`src/rtl/channel_framer.sv`:
```
`default_nettype none
// ============================================================================
// Module      : channel_framer
// Description : Buffers a continuous payload sample stream (valid/ready) in an
//               internal FIFO and emits fixed-format frames on a valid-only
//               stream: PREAMBLE_LEN x PREAMBLE_WORD, one header word carrying
//               the frame sequence number, PAYLOAD_LEN payload words, then
//               GAP_LEN idle cycles. A frame starts only once a complete
//               payload is buffered, so the payload phase never underflows.
// Ports       : i_clock, i_reset    - clock, synchronous active-high reset
//               i_in_data/i_in_valid - payload sample input
//               o_in_ready           - FIFO has room for a sample
//               o_out_data/o_out_valid/o_out_last - framed output stream
//               o_frame_count        - frames completed since reset (wraps)
// Revision    : 1.0 - initial release
// ============================================================================
module channel_framer #(
    parameter int               WIDTH         = 16,
    parameter int               PAYLOAD_LEN   = 64,
    parameter int               PREAMBLE_LEN  = 8,
    parameter logic [WIDTH-1:0] PREAMBLE_WORD = 16'hA5A5,
    parameter int               GAP_LEN       = 4,
    parameter int               FIFO_DEPTH    = 128
) (
    input  logic             i_clock,
    input  logic             i_reset,
    input  logic [WIDTH-1:0] i_in_data,
    input  logic             i_in_valid,
    output logic             o_in_ready,
    output logic [WIDTH-1:0] o_out_data,
    output logic             o_out_valid,
    output logic             o_out_last,
    output logic [WIDTH-1:0] o_frame_count
);

    // ------------------------------------------------------------------
    // Elaboration-time parameter checks
    // ------------------------------------------------------------------
    generate
        if (PAYLOAD_LEN < 1 || PAYLOAD_LEN > FIFO_DEPTH) begin : g_bad_payload_len
            $error("channel_framer: PAYLOAD_LEN must be in 1..FIFO_DEPTH");
        end
        if (PREAMBLE_LEN < 1) begin : g_bad_preamble_len
            $error("channel_framer: PREAMBLE_LEN must be at least 1");
        end
        if (GAP_LEN < 0) begin : g_bad_gap_len
            $error("channel_framer: GAP_LEN must not be negative");
        end
        if (FIFO_DEPTH < 2 || (FIFO_DEPTH & (FIFO_DEPTH - 1)) != 0) begin : g_bad_fifo_depth
            $error("channel_framer: FIFO_DEPTH must be a power of 2 (>= 2)");
        end
    endgenerate

    // ------------------------------------------------------------------
    // Derived constants
    // ------------------------------------------------------------------
    localparam int c_PTR_W     = $clog2(FIFO_DEPTH);
    // One extra bit so that "full" (FIFO_DEPTH) is distinct from "empty".
    localparam int c_CNT_W     = c_PTR_W + 1;
    localparam int c_MAX_A     = (PAYLOAD_LEN > PREAMBLE_LEN) ? PAYLOAD_LEN : PREAMBLE_LEN;
    localparam int c_PHASE_MAX = (c_MAX_A > GAP_LEN) ? c_MAX_A : GAP_LEN;
    localparam int c_PHASE_W   = $clog2(c_PHASE_MAX + 1);

    localparam logic [c_PTR_W-1:0]   c_PTR_ONE   = c_PTR_W'(1);
    localparam logic [c_CNT_W-1:0]   c_CNT_ONE   = c_CNT_W'(1);
    localparam logic [c_CNT_W-1:0]   c_CNT_FULL  = c_CNT_W'(FIFO_DEPTH);
    localparam logic [c_CNT_W-1:0]   c_CNT_FRAME = c_CNT_W'(PAYLOAD_LEN);
    localparam logic [c_PHASE_W-1:0] c_PH_ONE    = c_PHASE_W'(1);
    localparam logic [c_PHASE_W-1:0] c_PRE_LAST  = c_PHASE_W'(PREAMBLE_LEN - 1);
    localparam logic [c_PHASE_W-1:0] c_PAY_LAST  = c_PHASE_W'(PAYLOAD_LEN - 1);
    localparam logic [c_PHASE_W-1:0] c_GAP_LAST  = c_PHASE_W'((GAP_LEN > 0) ? GAP_LEN - 1 : 0);
    localparam logic [WIDTH-1:0]     c_SEQ_ONE   = WIDTH'(1);

    typedef enum logic [2:0] {
        S_IDLE     = 3'd0,
        S_PREAMBLE = 3'd1,
        S_HEADER   = 3'd2,
        S_PAYLOAD  = 3'd3,
        S_GAP      = 3'd4
    } state_t;

    // ------------------------------------------------------------------
    // Signals
    // ------------------------------------------------------------------
    state_t               r_state;
    state_t               w_state_next;
    logic [c_PHASE_W-1:0] r_phase;
    logic [c_PHASE_W-1:0] w_phase_next;

    logic [WIDTH-1:0]     r_mem [FIFO_DEPTH];
    logic [c_PTR_W-1:0]   r_wr_ptr;
    logic [c_PTR_W-1:0]   r_rd_ptr;
    logic [c_CNT_W-1:0]   r_count;
    logic [c_CNT_W-1:0]   w_count_next;
    logic                 r_in_ready;
    logic                 w_wr_en;
    logic                 w_rd_en;

    logic [WIDTH-1:0]     r_seq;
    logic [WIDTH-1:0]     r_out_data;
    logic                 r_out_valid;
    logic                 r_out_last;
    logic [WIDTH-1:0]     w_out_data;
    logic                 w_out_valid;
    logic                 w_out_last;

    // ------------------------------------------------------------------
    // FIFO bookkeeping
    // ------------------------------------------------------------------
    assign w_wr_en = i_in_valid && r_in_ready;

    always_comb begin
        w_count_next = r_count;
        case ({w_wr_en, w_rd_en})
            2'b10:   w_count_next = r_count + c_CNT_ONE;
            2'b01:   w_count_next = r_count - c_CNT_ONE;
            default: w_count_next = r_count;
        endcase
    end

    // Storage has no reset: flushing is done by clearing pointers and count.
    always_ff @(posedge i_clock) begin
        if (w_wr_en) begin
            r_mem[r_wr_ptr] <= i_in_data;
        end
    end

    always_ff @(posedge i_clock) begin
        if (i_reset) begin
            r_wr_ptr   <= '0;
            r_rd_ptr   <= '0;
            r_count    <= '0;
            r_in_ready <= 1'b0;
        end else begin
            if (w_wr_en) begin
                r_wr_ptr <= r_wr_ptr + c_PTR_ONE;
            end
            if (w_rd_en) begin
                r_rd_ptr <= r_rd_ptr + c_PTR_ONE;
            end
            r_count    <= w_count_next;
            // Ready is derived from the count the FIFO will hold after this
            // edge, so a registered ready can never admit a write when full.
            r_in_ready <= (w_count_next < c_CNT_FULL);
        end
    end

    // ------------------------------------------------------------------
    // Frame FSM: state register
    // ------------------------------------------------------------------
    always_ff @(posedge i_clock) begin
        if (i_reset) begin
            r_state <= S_IDLE;
            r_phase <= '0;
        end else begin
            r_state <= w_state_next;
            r_phase <= w_phase_next;
        end
    end

    // ------------------------------------------------------------------
    // Frame FSM: next state and output word selection
    // ------------------------------------------------------------------
    always_comb begin
        w_state_next = r_state;
        w_phase_next = r_phase;
        w_rd_en      = 1'b0;
        w_out_valid  = 1'b0;
        w_out_last   = 1'b0;
        w_out_data   = '0;

        case (r_state)
            S_IDLE: begin
                if (r_count >= c_CNT_FRAME) begin
                    w_state_next = S_PREAMBLE;
                    w_phase_next = '0;
                end
            end

            S_PREAMBLE: begin
                w_out_valid = 1'b1;
                w_out_data  = PREAMBLE_WORD;
                if (r_phase == c_PRE_LAST) begin
                    w_state_next = S_HEADER;
                    w_phase_next = '0;
                end else begin
                    w_phase_next = r_phase + c_PH_ONE;
                end
            end

            S_HEADER: begin
                w_out_valid  = 1'b1;
                w_out_data   = r_seq;
                w_state_next = S_PAYLOAD;
                w_phase_next = '0;
            end

            S_PAYLOAD: begin
                // A full payload was buffered before the frame started, so
                // the FIFO is never empty here.
                w_out_valid = 1'b1;
                w_out_data  = r_mem[r_rd_ptr];
                w_rd_en     = 1'b1;
                if (r_phase == c_PAY_LAST) begin
                    w_out_last   = 1'b1;
                    w_state_next = (GAP_LEN > 0) ? S_GAP : S_IDLE;
                    w_phase_next = '0;
                end else begin
                    w_phase_next = r_phase + c_PH_ONE;
                end
            end

            S_GAP: begin
                if (r_phase == c_GAP_LAST) begin
                    w_state_next = S_IDLE;
                    w_phase_next = '0;
                end else begin
                    w_phase_next = r_phase + c_PH_ONE;
                end
            end

            default: begin
                w_state_next = S_IDLE;
                w_phase_next = '0;
            end
        endcase
    end

    // ------------------------------------------------------------------
    // Output registers and frame sequence counter
    // ------------------------------------------------------------------
    always_ff @(posedge i_clock) begin
        if (i_reset) begin
            r_out_data  <= '0;
            r_out_valid <= 1'b0;
            r_out_last  <= 1'b0;
            r_seq       <= '0;
        end else begin
            r_out_data  <= w_out_data;
            r_out_valid <= w_out_valid;
            r_out_last  <= w_out_last;
            // Count the frame while its last word is being presented; the
            // counter wraps naturally at 2^WIDTH.
            if (r_out_last) begin
                r_seq <= r_seq + c_SEQ_ONE;
            end
        end
    end

    assign o_in_ready    = r_in_ready;
    assign o_out_data    = r_out_data;
    assign o_out_valid   = r_out_valid;
    assign o_out_last    = r_out_last;
    assign o_frame_count = r_seq;

endmodule
`default_nettype wire
```
`config.mk`:
```
export PLATFORM = asap7
export DESIGN_NAME = channel_framer
export DESIGN_NICKNAME = d
export VERILOG_FILES = /design/src/rtl/channel_framer.sv
export SDC_FILE = /design/constraint.sdc
export NUM_CORES = 2
export LEC_CHECK = 0
export CAP_MARGIN = 20
export CORE_MARGIN = 2.5
export CORE_UTILIZATION = 55
export CORNER = TC
export CTS_BUF_LIST = BUFx8_ASAP7_75t_R
export CTS_CLUSTER_DIAMETER = 10
export DETAILED_ROUTE_END_ITERATION = 7
export DONT_BUFFER_PORTS = 1
export PLACE_DENSITY_LB_ADDON = 0.1
export SYNTH_ARGS = -nofsm -noshare
export SYNTH_HDL_FRONTEND = slang
export SYNTH_SLANG_ARGS = --single-unit
```
`constraint.sdc`:
```
# times in ps, capacitances in fF
create_clock -name i_clock -period 350 [get_ports i_clock]
set_clock_uncertainty 5 [all_clocks]
set_input_delay 52.5 -clock i_clock [delete_from_list [all_inputs] [get_ports i_clock]]
set_output_delay 52.5 -clock i_clock [all_outputs]
set_load 0.5 [all_outputs]
```
==> impl_metrics.yaml <==
floorplanning:
  num_rows: 186
  start_util_pct: 55.5
  ios: 54
  core_area_sq_um: 2540
  fp.dieH_microns: 55.6
  die_w_microns: 55.6
  die_area_sq_um: 3090
synth:
  syn-cell-area_sq_um: 1410
  syn-num-nets: 10900
  yosysTopAreaCellShare_pct: 44.0
  seq_area_frac_synth_pct: 44.0
  synth_area_leaders: "DFFHQNx1, AO21x1, NOR2x1"
  synth-async-reset-ratio_pct: 0
  syn_inst: 10900
  ys_ff_latch: 2122
  yosysTopAreaCell: "DFFHQNx1"
  ys.flop_type: "DFFHQNx1"
  yosysWarnings: 1
  synth.distinct_cells: 39
  avgSynthCellArea_sq_um: 0.129
routing:
  wirelength_mm: 37.1
  drtIter0Drc: 2675
  routed_via_density: 8.42
  firstDrtPassIters: 6
  drt-wirelength-per-cell_microns: 3.20
  drcViolationCount: 0
  drtAntennaViolNets: 0
  vias: 97800
setup_path:
  max_stage_delay_ps: 77
  crit_fanout: 27
  crit_buf_inv: 4
  cp.required_ps: 462
  cp-start-kind: "flip-flop"
  arrival_ps: 545
  crit_slowest_cell: "DFFHQNx3"
  critPathKind: "flip-flop to flip-flop"
  critPathCaptureType: "flip-flop"
  cp_cell_sequence: "BUFx6f -> BUFx12f -> BUFx12f -> BUFx12f -> OA211x2 -> OR3x1 -> AO21x1 -> AO32x1 -> AO31x2 -> AO21x1"
  path_common_cell: "BUFx12f"
  crit_family: "compound AO/OA/AOI/OAI gates"
clocking:
  insertion_delay_ps: 126
  cts-buffers-inserted: 268
  clkTransAtPathRegs_ps: 16
  htreeDepth: 5
  cts_tree: "done"
  clock-root-buffer: "BUFx8"
  clockBufferDepth: 4
  clkSinkCount: 2122
sta:
  relSlewSlack_pct: -6.73
  hold_viol_final: 0
  rsz0062_at_grt: "yes"
  setup_viol: 16
  setup_slack_ps: -82.6
  fmax_mhz: 2310
  tightest_slew_ps: 342
  slew_viol_final: 37
  hold_ws_ps: 15.3
  period_share_pct: 124
  period_needed_ps: 433
layout:
  nets: 10900
  syn_to_final_growth_pct: 7.75
  drive_above_1_share_pct: 24.3
  layout_commonest_cell: "AO21x1"
  final_cell_mix: "AO21x1, DFFHQNx1, NOR2x1"
  antenna-diode-count: 0
global_route:
  grt_overflow: 0
  grt_pass1_vias: 84400
  grt_pass1_wl_mm: 53.0
  track_usage_pct: 13.9
  grt_max_degree: 129
power:
  p_per_area_nw_per_um2: 9120
  p_total_w: 0.0138
  leakage_nw: 1660
  vdd_drop_max_mv: 3.51
place:
  gp_congestion: 0.597
  port_buffers: 0
  place.detailed.hpwl_mm: 23.0
run_status:
  violations: "slew limit, setup timing"
  outcome: "finished with violations"
min_path:
  worst_hold_path_type: "primary input to flip-flop"
flow_run:
  maxCapViolations: 0
## worst paths after layout
path                                               from                  endpoint  slack (ps)  cells after the start
worst max-delay path                          flip-flop  o_out_data[0]$_SDFF_PP0_         -83                     10
worst min-delay path                       i_in_data[4]    r_mem[94][4]$_DFFE_PP_          15                      3
worst max register to register                flip-flop  o_out_data[0]$_SDFF_PP0_         -83                     10
worst min register to register  r_mem[31][14]$_DFFE_PP_   r_mem[31][14]$_DFFE_PP_          61                      2
## worst reg2reg max path: cells and delay by family (launching register included)
kind | cells | stage delay (ps)
flops | 1 | 77
simple gates | 1 | 34
compound gates | 5 | 203
buf+inv | 4 | 106
## layout make-up
type	instances	area, sq um
Fill cell	12800	1020
Multi-Input combinational cell	7249	693
Sequential cell	2122	619
Timing Repair Buffer	781	105
Clock buffer	319	55.8
Inverter	460	20.4
Tap cell	560	16.3
Clock inverter	126	6.11
Timing Repair inverter	1	0.0875
## sequential cells by signal (all words and copies together) (netlist names), 3 cells and up, named ones only
signal,flops
r_count,8
r_rd_ptr,7
r_wr_ptr,7
o_out_data,16
r_phase,7
o_frame_count,16
r_state,3
r_mem,2048
## metal layers
layer / track usage, % / vias up / wire length, microns
M1: - / 36600 / -
M2: 33.0 / 54400 / 14000
M3: 28.3 / 6183 / 17900
M4: 3.28 / 635 / 4320
M5: 2.57 / 6 / 989
M6: 0 / 2 / 2
M7: 0 / - / 0
## synthesized netlist by cell type, drive strengths merged, types with 9 or more instances
library cell  number
OA221             12
NAND2            650
INV              460
NOR2            2091
AO21            2322
OA22              15
OR2              304
AO221             21
AO32              30
OAI21            131
OAI22             19
AOI211           190
AND4              12
OR4              110
OA21              80
AOI21              9
XNOR2             16
OA33              70
OR3               50
AO33              48
DFFHQN          2122
OA211            591
BUF             1041
AND3              68
AND2             376
AO222             11
## metrics by stage
step	instance area, sq um	cells	util (%)	setup TNS, ps	setup WS, ps
global route	1520	11600	59.8	-1186	-79.1
finish	1520	11600	59.8	-1164	-82.6
detailed placement	1420	11000	56.2	-1102	-80.0
floorplan	1410	10900	-	-17.7	-7.74
CTS	1500	11600	59.3	-940	-62.2
global placement	1420	11000	56.1	-1117	-79.1
## cells by family after synthesis
family	Yosys count	share of synthesized area, %
buffers and inverters	1501	6.83
DFF	2122	44.0
adders and majority gates	1	0.0145
AOI/OAI and AO/OA	3563	26.0
xor gates and xnor gates	19	0.218
and+or+nand+nor	3666	22.9
## what timing repair did
action | CTS | global route
hold buffers | 80 | 9
endpoints found under the setup margin | 16 | 140
pin swaps | 19 | 30
cloned | 12 | 4
setup buffers | 21 | 17
endpoints found under the hold margin | 1639 | 46
## power by group
part | switching [W] | leakage (nW) | internal [W]
Clock | 0.00260 | 80.4 | 0.00315
Sequential | 0.0000575 | 451 | 0.00732
Combinational | 0.000386 | 1130 | 0.000306
Power figures use the tool's default switching activity.
